$ cat src/rtl/counter_sequencer.sv
// counter_sequencer: accepts queued commands and drives the 8-bit step counter's
// control inputs cycle-exactly (preload, run N steps, hold N cycles, seek target).
module counter_sequencer #(
    parameter int FIFO_DEPTH = 4,
    parameter int LEN_W      = 12
) (
    input  logic                        clk,
    input  logic                        reset,
    input  logic                        cmd_valid,
    output logic                        cmd_ready,
    input  logic [1:0]                  cmd_op,
    input  logic                        cmd_dir,
    input  logic [7:0]                  cmd_data,
    input  logic [3:0]                  cmd_incr,
    input  logic [LEN_W-1:0]            cmd_len,
    input  logic                        abort,
    output logic                        cnt_enable,
    output logic                        cnt_updn,
    output logic                        cnt_preload,
    output logic [7:0]                  cnt_pl_data,
    output logic [3:0]                  cnt_incr,
    input  logic [7:0]                  cnt_cout,
    output logic                        busy,
    output logic                        done,
    output logic [1:0]                  done_status,
    output logic [$clog2(FIFO_DEPTH):0] fifo_level
);

    localparam int PTR_W = $clog2(FIFO_DEPTH);
    localparam int LVL_W = PTR_W + 1;

    localparam logic [1:0] OP_LOAD = 2'd0;
    localparam logic [1:0] OP_RUN  = 2'd1;
    localparam logic [1:0] OP_HOLD = 2'd2;

    localparam logic [1:0] ST_OK      = 2'd0;
    localparam logic [1:0] ST_HIT     = 2'd1;
    localparam logic [1:0] ST_TIMEOUT = 2'd2;
    localparam logic [1:0] ST_ABORT   = 2'd3;

    typedef struct packed {
        logic [1:0]       op;
        logic             dir;
        logic [7:0]       data;
        logic [3:0]       incr;
        logic [LEN_W-1:0] len;
    } cmd_t;

    typedef enum logic [2:0] {
        S_IDLE, S_LOAD, S_RUN, S_HOLD, S_SEEK_EVAL, S_SEEK_RUN
    } state_t;

    cmd_t             fifo_mem [FIFO_DEPTH];
    logic [PTR_W-1:0] wr_ptr, rd_ptr;
    logic [LVL_W-1:0] count;
    logic             push, pop, empty;
    cmd_t             head, cmd_in;

    state_t           state, state_n;
    logic [LEN_W-1:0] rem, rem_n;
    logic             cur_dir;
    logic [7:0]       cur_data;
    logic [3:0]       cur_incr;
    logic [LEN_W-1:0] cur_len;
    logic [7:0]       predicted;
    logic             last;

    logic             enable_n, updn_n, preload_n, done_n;
    logic [7:0]       pl_data_n;
    logic [3:0]       incr_n;
    logic [1:0]       status_n;

    assign cmd_ready  = (count != LVL_W'(FIFO_DEPTH)) && !abort && !reset;
    assign push       = cmd_valid && cmd_ready;
    assign empty      = (count == '0);
    assign head       = fifo_mem[rd_ptr];
    assign cmd_in     = '{op: cmd_op, dir: cmd_dir, data: cmd_data, incr: cmd_incr, len: cmd_len};
    assign fifo_level = count;
    assign busy       = (state != S_IDLE) || !empty;
    assign predicted  = cur_dir ? (cnt_cout - {4'd0, cur_incr}) : (cnt_cout + {4'd0, cur_incr});

    // Command storage; contents need no reset because the pointers define validity
    always_ff @(posedge clk) begin
        if (push) begin
            fifo_mem[wr_ptr] <= cmd_in;
        end
    end

    // Queue pointers and occupancy; abort flushes the queue along with reset
    always_ff @(posedge clk) begin
        if (reset || abort) begin
            wr_ptr <= '0;
            rd_ptr <= '0;
            count  <= '0;
        end else begin
            if (push) begin
                wr_ptr <= wr_ptr + PTR_W'(1);
            end
            if (pop) begin
                rd_ptr <= rd_ptr + PTR_W'(1);
            end
            case ({push, pop})
                2'b10:   count <= count + LVL_W'(1);
                2'b01:   count <= count - LVL_W'(1);
                default: count <= count;
            endcase
        end
    end

    // Next state, next registered controls and completion reporting
    always_comb begin
        state_n   = state;
        rem_n     = rem;
        pop       = 1'b0;
        last      = 1'b0;
        enable_n  = 1'b0;
        updn_n    = 1'b0;
        preload_n = 1'b0;
        pl_data_n = 8'd0;
        incr_n    = 4'd0;
        done_n    = 1'b0;
        status_n  = ST_OK;

        unique case (state)
            S_IDLE: begin
                last = 1'b1;
            end
            S_LOAD: begin
                last   = 1'b1;
                done_n = 1'b1;
            end
            S_RUN, S_HOLD: begin
                if (rem <= LEN_W'(1)) begin
                    last   = 1'b1;
                    done_n = 1'b1;
                end else begin
                    rem_n = rem - LEN_W'(1);
                    if (state == S_RUN) begin
                        enable_n = 1'b1;
                        updn_n   = cur_dir;
                        incr_n   = cur_incr;
                    end
                end
            end
            S_SEEK_EVAL: begin
                if (cnt_cout == cur_data) begin
                    last     = 1'b1;
                    done_n   = 1'b1;
                    status_n = ST_HIT;
                end else if (cur_len == '0) begin
                    last     = 1'b1;
                    done_n   = 1'b1;
                    status_n = ST_TIMEOUT;
                end else begin
                    state_n  = S_SEEK_RUN;
                    rem_n    = cur_len;
                    enable_n = 1'b1;
                    updn_n   = cur_dir;
                    incr_n   = cur_incr;
                end
            end
            S_SEEK_RUN: begin
                if (predicted == cur_data) begin
                    last     = 1'b1;
                    done_n   = 1'b1;
                    status_n = ST_HIT;
                end else if (rem == LEN_W'(1)) begin
                    last     = 1'b1;
                    done_n   = 1'b1;
                    status_n = ST_TIMEOUT;
                end else begin
                    rem_n    = rem - LEN_W'(1);
                    enable_n = 1'b1;
                    updn_n   = cur_dir;
                    incr_n   = cur_incr;
                end
            end
            default: begin
                state_n = S_IDLE;
            end
        endcase

        if (last) begin
            if (!empty) begin
                pop   = 1'b1;
                rem_n = head.len;
                case (head.op)
                    OP_LOAD: begin
                        state_n   = S_LOAD;
                        preload_n = 1'b1;
                        pl_data_n = head.data;
                    end
                    OP_RUN: begin
                        state_n = S_RUN;
                        if (head.len != '0) begin
                            enable_n = 1'b1;
                            updn_n   = head.dir;
                            incr_n   = head.incr;
                        end
                    end
                    OP_HOLD: begin
                        state_n = S_HOLD;
                    end
                    default: begin
                        state_n = S_SEEK_EVAL;
                    end
                endcase
            end else begin
                state_n = S_IDLE;
            end
        end

        if (abort) begin
            state_n   = S_IDLE;
            pop       = 1'b0;
            enable_n  = 1'b0;
            updn_n    = 1'b0;
            preload_n = 1'b0;
            pl_data_n = 8'd0;
            incr_n    = 4'd0;
            done_n    = (state != S_IDLE);
            status_n  = ST_ABORT;
        end
    end

    // State, remaining-cycle count, active command fields and registered outputs
    always_ff @(posedge clk) begin
        if (reset) begin
            state       <= S_IDLE;
            rem         <= '0;
            cur_dir     <= 1'b0;
            cur_data    <= 8'd0;
            cur_incr    <= 4'd0;
            cur_len     <= '0;
            cnt_enable  <= 1'b0;
            cnt_updn    <= 1'b0;
            cnt_preload <= 1'b0;
            cnt_pl_data <= 8'd0;
            cnt_incr    <= 4'd0;
            done        <= 1'b0;
            done_status <= 2'd0;
        end else begin
            state       <= state_n;
            rem         <= rem_n;
            if (pop) begin
                cur_dir  <= head.dir;
                cur_data <= head.data;
                cur_incr <= head.incr;
                cur_len  <= head.len;
            end
            cnt_enable  <= enable_n;
            cnt_updn    <= updn_n;
            cnt_preload <= preload_n;
            cnt_pl_data <= pl_data_n;
            cnt_incr    <= incr_n;
            done        <= done_n;
            done_status <= done_n ? status_n : 2'd0;
        end
    end

endmodule
$ cat config.mk
export PLATFORM = asap7
export DESIGN_NAME = counter_sequencer
export DESIGN_NICKNAME = d
export VERILOG_FILES = /design/src/rtl/counter_sequencer.sv
export SDC_FILE = /design/constraint.sdc
export NUM_CORES = 1
export LEC_CHECK = 0
export ABC_CLOCK_PERIOD_IN_PS = 580
export BUFFER_PORTS_ARGS = -buffer_cell BUFx2_ASAP7_75t_R
export CORE_ASPECT_RATIO = 1.2
export CORE_MARGIN = 1.2
export CORE_UTILIZATION = 40
export CORNER = TC
export DETAILED_ROUTE_END_ITERATION = 16
export GPL_TIMING_DRIVEN = 0
export SKIP_LAST_GASP = 1
export SLEW_MARGIN = 15
export SYNTH_ARGS = -nofsm -noshare
export SYNTH_HDL_FRONTEND = slang
export SYNTH_SLANG_ARGS = --single-unit
$ cat constraint.sdc
# times in ps, capacitances in fF
create_clock -name clk -period 580 [get_ports clk]
set_input_delay 29 -clock clk [delete_from_list [all_inputs] [get_ports clk]]
set_output_delay 29 -clock clk [all_outputs]
set_load 1 [all_outputs]
==> out/qor.csv, run 1 <==
metric,value,unit
status,completed,
async_flop_share,0,%
die_w,18.74,µm
cp-end-kind,flop,
core,316.0,µm²
num_vias,9073,
grt_pass1_wl,4290,µm
initial_core_util,40.54,%
tightest_slew,97.70,ps
path_max_fanout,6,
first_global_vias,8563,
cp_cell_sequence,INVx3 -> AND2x4 -> XNOR2x2 -> FAx1 -> FAx1 -> XNOR2x2 -> XNOR2x2 -> OR4x1 -> OR5x2 -> OR3x1 -> AO21x1 -> BUFx6f -> BUFx12f -> OAI21x1 -> AND3x2,
ys_warn_count,1,
diodes,0,
drt-initial-drc-count,165,
grt_overflow_total,0,
synth_seq_area_share,39.84,%
antenna_left,0,
finalHoldViolations,0,
max_stage_delay,63,ps
syn_inst,1008,
crit_type,reg2reg,
viasPerCell,6.746,
required,651,ps
pre_cts_slack,-42.55,ps
cts_max_level,4,
drtPass1Iterations,6,
area_growth,18.20,%
critical-path-slowest-cell,DFFHQNx1,
finClkSkew,7.232,ps
netSwitchingPower,350.2,µW
seqPwrFrac,39.6,%
drive_gt1_share,36.47,%
setup_slack,5.750,ps
drc,0,
fillers,1658,
ys_ff_latch,175,
cpMostUsedCell,XNOR2x2,
synthDistinctLibCells,41,
wl_per_cell,2.071,µm
routed_wl,2785,µm
cp.arrival,645,ps
clockPowerShare,28.8,%
power.density,8005,nW/µm²
fin_crit,574.2,ps
yosys_most_used_dff,DFFHQNx1,
grt_max_degree,17,
fmax,1741,MHz
slew_viol_final,0,
io_pins,62,
std_cell_rows,72,
root_buffer,BUFx4,
path_clk_slew,17,ps
cts_tree,done,
place_congestion,0.5731,
drv_cap,0,
dp.cells,1209,
fin_cells,1345,
cts_buffers,17,
die_height,22.00,µm
place_area,136.6,µm²
finalInstanceArea,151.4,µm²
cp-start-kind,flop,
place_hpwl,2010,µm
rsz0062_at_grt,yes,
cts_sinks,175,
cellLeakagePower,142.0,nW
period_share,99.01,%
fin_util,47.92,%
p_comb_share,31.6,%
setup_viol,0,
slew_headroom,69.47,%
finalSetupTns,0,ps
port_buffers,57,
swShare,28.89,%
crit_family,simple AND/OR/NAND/NOR gates,
clock_latency,87,ps
syn_avg_cell_area,0.1271,µm²
grt_util_all_layers,8.169,%
clk_path_buf_depth,2,
die_area,412.2,µm²
ir_worst_vdd,0.002592,V
final_nets,1229,
intPower,861.7,µW
synth_fp_nets,1049,
netlist_area,128.1,µm²
cp_num_buf_inv,3,
hp-class,in2reg,
## what timing repair did
item                       in CTS  in global routing
hold endpoints to repair      116                 31
cloned                          3                  0
hold buffers                   77                 11
setup endpoints to repair      59                 62
setup buffers                  12                  3
pin swaps                      17                 10
resized for setup              20                  2
## flip-flops by register name, indices dropped and copies added, names as in the netlist, named ones only
name,count
state,3
fifo_mem,108
cnt_incr,4
cnt_preload,1
cnt_updn,1
cur_len,12
cnt_pl_data,8
done,1
wr_ptr,2
rem,12
fifo_level,3
done_status,2
cur_dir,1
cnt_enable,1
cur_incr,4
rd_ptr,2
cur_data,8
## worst reg2reg max path: stages (launching register included)
cell and delay (ps):
DFFHQNx1 63, INVx3 13, AND2x4 19, XNOR2x2 37, FAx1 44, FAx1 48, XNOR2x2 39, XNOR2x2 34
OR4x1 38, OR5x2 58, OR3x1 39, AO21x1 31, BUFx6f 26, BUFx12f 27, OAI21x1 13, AND3x2 31
## cells in the final DEF (no fill, tap or decap), types with 9 or more instances in the layout
master,instances
AND2x2,27
AND3x1,28
AO21x1,163
AOI21x1,11
BUFx10,19
BUFx2,199
BUFx3,13
DFFHQNx1,174
INVx1,103
NAND2x1,68
NOR2x1,146
OA211x2,66
OA21x2,18
OAI21x1,12
OR2x2,11
OR3x1,9
OR4x1,10
XNOR2x2,18
XOR2x2,12
## cells in the mapped netlist (all sizes together) (7+ instances only)
cell type / n / share of area, %
AOI211: 7 / 0.96
AND4: 7 / 0.57
OR4: 10 / 0.80
XOR2: 12 / 1.5
OR2: 11 / 0.75
OA21: 18 / 1.4
AO21: 165 / 11
AND3: 29 / 2.0
OAI21: 12 / 1.1
NOR2: 147 / 10
AND2: 28 / 1.9
DFFHQN: 175 / 40
XNOR2: 18 / 2.3
NAND2: 70 / 4.8
OA211: 66 / 6.0
OA222: 7 / 0.96
BUF: 65 / 4.2
INV: 105 / 3.6
AOI21: 11 / 1.0
OR3: 10 / 0.69
## stage by stage
step	total power, mW	hold WS, ps
after floorplan	0.8065	37.20
after global placement	0.8514	59.23
after detailed placement	0.8524	59.15
after CTS	1.214	0.02272
after global routing	1.246	0.8235
final	1.212	2.676
## power groups by stage
stage                     combinational [mW]  sequential (mW)  clock (mW)
after global routing                   0.402            0.482       0.362
final                                  0.383            0.480       0.349
after detailed placement               0.360            0.493           0
after floorplan                        0.318            0.488           0
after global placement                 0.359            0.493           0
after CTS                              0.381            0.480       0.352
## per-layer routing
layer	wire, µm	GRT usage, %	up-vias
M3	1434	17.53	324
M4	150	1.565	58
M2	1143	18.55	4944
M5	56	1.750	0
M6	0	0	0
M1	-	-	3747
M7	0	0	-
## cell families after synthesis
group,Yosys count,synth area share (%)
XOR/XNOR,30,3.756
AND/OR/NAND/NOR,326,23.05
AO/OA/AOI/OAI,305,25.27
buffers and inverters,170,7.774
flip-flops,175,39.84
adder cells (fa/ha/maj),2,0.3187
## final timing paths
check	from	end	slack [ps]	cells after the start
min	reset	cur_incr[1]$_SDFFE_PP0P_	3	4
max	cur_incr[0]$_SDFFE_PP0P_	flop	6	15
max reg2reg	cur_incr[0]$_SDFFE_PP0P_	flop	6	15
min reg2reg	cur_incr[3]$_SDFFE_PP0P_	cur_incr[3]$_SDFFE_PP0P_	67	1
## layout make-up
class / instances / area [µm²] / share of cell area, %
Sequential cell: 175 / 51.04 / 33.71
Clock inverter: 6 / 0.5978 / 0.3948
Tap cell: 144 / 4.199 / 2.773
Timing Repair Buffer: 163 / 12.41 / 8.195
Buffer: 63 / 5.497 / 3.630
Inverter: 105 / 4.636 / 3.062
Multi-Input combinational cell: 663 / 67.39 / 44.51
Clock buffer: 26 / 5.642 / 3.727
(Power assumes the default switching activity.)
==> run 2: changes to the inputs <==
- PLACE_DENSITY_LB_ADDON: not set -> 0.12
==> out/qor.csv, run 2 (synthesized netlist as in run 1, its figures left out) <==
metric,value,unit,change
path_clk_slew,17,ps,about the same
period_share,96.80,%,-2.2 points
status,completed,,
viasPerCell,6.781,,+0.52%
tightest_slew,102.0,ps,+4.276 ps
port_buffers,57,,unchanged
finalInstanceArea,152.0,µm²,+0.39%
largest_reg_flops,108,,unchanged
fillers,1780,,+7.4%
path_max_fanout,6,,unchanged
power.density,8049,nW/µm²,+0.55%
die_area,412.2,µm²,unchanged
final_nets,1241,,+0.98%
std_cell_rows,72,,unchanged
rsz0062_at_grt,no,,
finalHoldViolations,0,,unchanged
finalSetupTns,0,ps,unchanged
clk_path_buf_depth,2,,unchanged
place_hpwl,2056,µm,+2.3%
wl_m4,159,µm,+6.0%
grt_util_all_layers,8.551,%,+0.38 points
drv_cap,0,,unchanged
holdWs,4.741,ps,+2.065 ps
fin_cells,1357,,+0.89%
diodes,0,,unchanged
wl_per_cell,2.144,µm,+3.6%
area_growth,18.65,%,
slew_viol_final,0,,unchanged
drive_gt1_share,36.60,%,+0.13 points
drc,0,,unchanged
grt_overflow_total,0,,unchanged
place_congestion,0.5525,,-3.6%
multi_input_area,67.13,µm²,-0.39%
top_regs,"fifo_mem (108), cur_len (12), rem (12)",,
num_vias,9202,,+1.4%
cp_cell_sequence,INVx1 -> AND2x2 -> XNOR2x2 -> FAx1 -> BUFx3 -> INVx1 -> AND2x2 -> OA31x2 -> AO32x1 -> OR5x1 -> OR5x2 -> OR3x1 -> AO21x1 -> BUFx6f -> BUFx12f -> OAI21x1 -> AND3x2,,
cp_num_buf_inv,5,,+2
fin_crit,561.5,ps,-12.78 ps
clock_latency,87,ps,about the same
cp-end-kind,flop,,
dp.cells,1209,,unchanged
io_pins,62,,unchanged
max_stage_delay,61,ps,-3 ps
crit_family,simple AND/OR/NAND/NOR gates,,
first_global_vias,8746,,+2.1%
die_w,18.74,µm,unchanged
place_area,136.6,µm²,unchanged
top_register,fifo_mem,,
crit_type,reg2reg,,
m2_length,1218,µm,+6.6%
required,651,ps,about the same
fmax,1781,MHz,+2.3%
finClkSkew,6.811,ps,-0.4212 ps
slew_headroom,68.13,%,-1.3 points
core,316.0,µm²,unchanged
drtPass1Iterations,3,,-3
final_common_cell,BUFx2,,
grt_pass1_wl,4457,µm,+3.9%
cp-start-kind,flop,,
wl_m3,1479,µm,+3.1%
regArea,51.04,µm²,unchanged
setup_viol,0,,unchanged
cts_sinks,175,,unchanged
cts_buffers,17,,unchanged
ir_worst_vdd,0.002585,V,-0.26%
antenna_left,0,,unchanged
die_height,22.00,µm,unchanged
root_buffer,BUFx4,,
drt-initial-drc-count,203,,+23%
initial_core_util,40.54,%,unchanged
fin_util,48.10,%,+0.18 points
cts_tree,done,,
critical-path-slowest-cell,OR5x2,,
cp.arrival,632,ps,-13 ps
final_cell_mix,"211 x BUFx2, 174 x DFFHQNx1, 163 x AO21x1",,
cts_max_level,4,,unchanged
grt_max_degree,17,,unchanged
cellLeakagePower,142.3,nW,+0.22%
hp-class,in2reg,,
routed_wl,2910,µm,+4.5%
-- run 2: cell count changes in the layout (fill, tap and decap cells not counted), moves of 2 or more --
cell | before | now
AO22x1 | 0 | 2
NAND2x2 | 2 | 0
BUFx2 | 199 | 211
BUFx4f | 6 | 2
BUFx3 | 13 | 17
AO22x2 | 2 | 0
NAND2x1 | 68 | 70
-- run 2: tightest hold or removal path, stage by stage --
cell and delay [ps]:
BUFx2 15, BUFx2 17, BUFx2 21, AO21x1 22
-- run 2: metal layers --
layer	part of all wire (%)	GRT usage, %
M4	5.5	1.756
M7	0	0
M5	1.8	1.789
M6	0	0
M3	51	18.04
M2	42	19.74
-- run 2: final timing paths --
kind | from | to | slack, ps | depth (start not counted)
worst max-delay path | cur_incr[0]$_SDFFE_PP0P_ | rd_ptr[1]$_SDFFE_PP0P_ | 19 | 17
worst max register to register | cur_incr[0]$_SDFFE_PP0P_ | rd_ptr[1]$_SDFFE_PP0P_ | 19 | 17
worst min register to register | rd_ptr[1]$_SDFFE_PP0P_ | flop | 67 | 2
worst min-delay path | cmd_data[0] | fifo_mem[3][16]$_DFFE_PP_ | 5 | 4
-- run 2: timing repair --
item	CTS	global route
endpoints found under the hold margin	117	19
pin swaps	5	7
hold buffers	90	8
setup buffers	9	6
setup endpoints to repair	59	51
resized for setup	3	7
cloned	0	4
-- run 2: where the power goes --
group	leakage, nW	switching (mW)	internal (mW)	total (mW)
combinational	94.1	0.170	0.217	0.387
sequential	38.7	0.0414	0.438	0.480
clock	9.46	0.142	0.214	0.356
total	142	0.353	0.870	1.22
-- run 2: layout make-up --
cell class,count,area share [%]
plain buffers,64,3.607
flip-flops and latches,175,33.58
well taps,144,2.763
clock inverters,7,0.4125
inverters,105,3.031
repair buffers,174,8.681
multi-input cells,663,44.16
clock buffers,25,3.760
-- run 2: metrics by stage --
step | setup slack (ps) | power [mW]
floorplan | 0.7938 | 0.8065
global placement | -42.24 | 0.8529
detailed placement | -42.20 | 0.8537
CTS | 1.426 | 1.221
global route | 0.5770 | 1.259
finish | 18.53 | 1.223
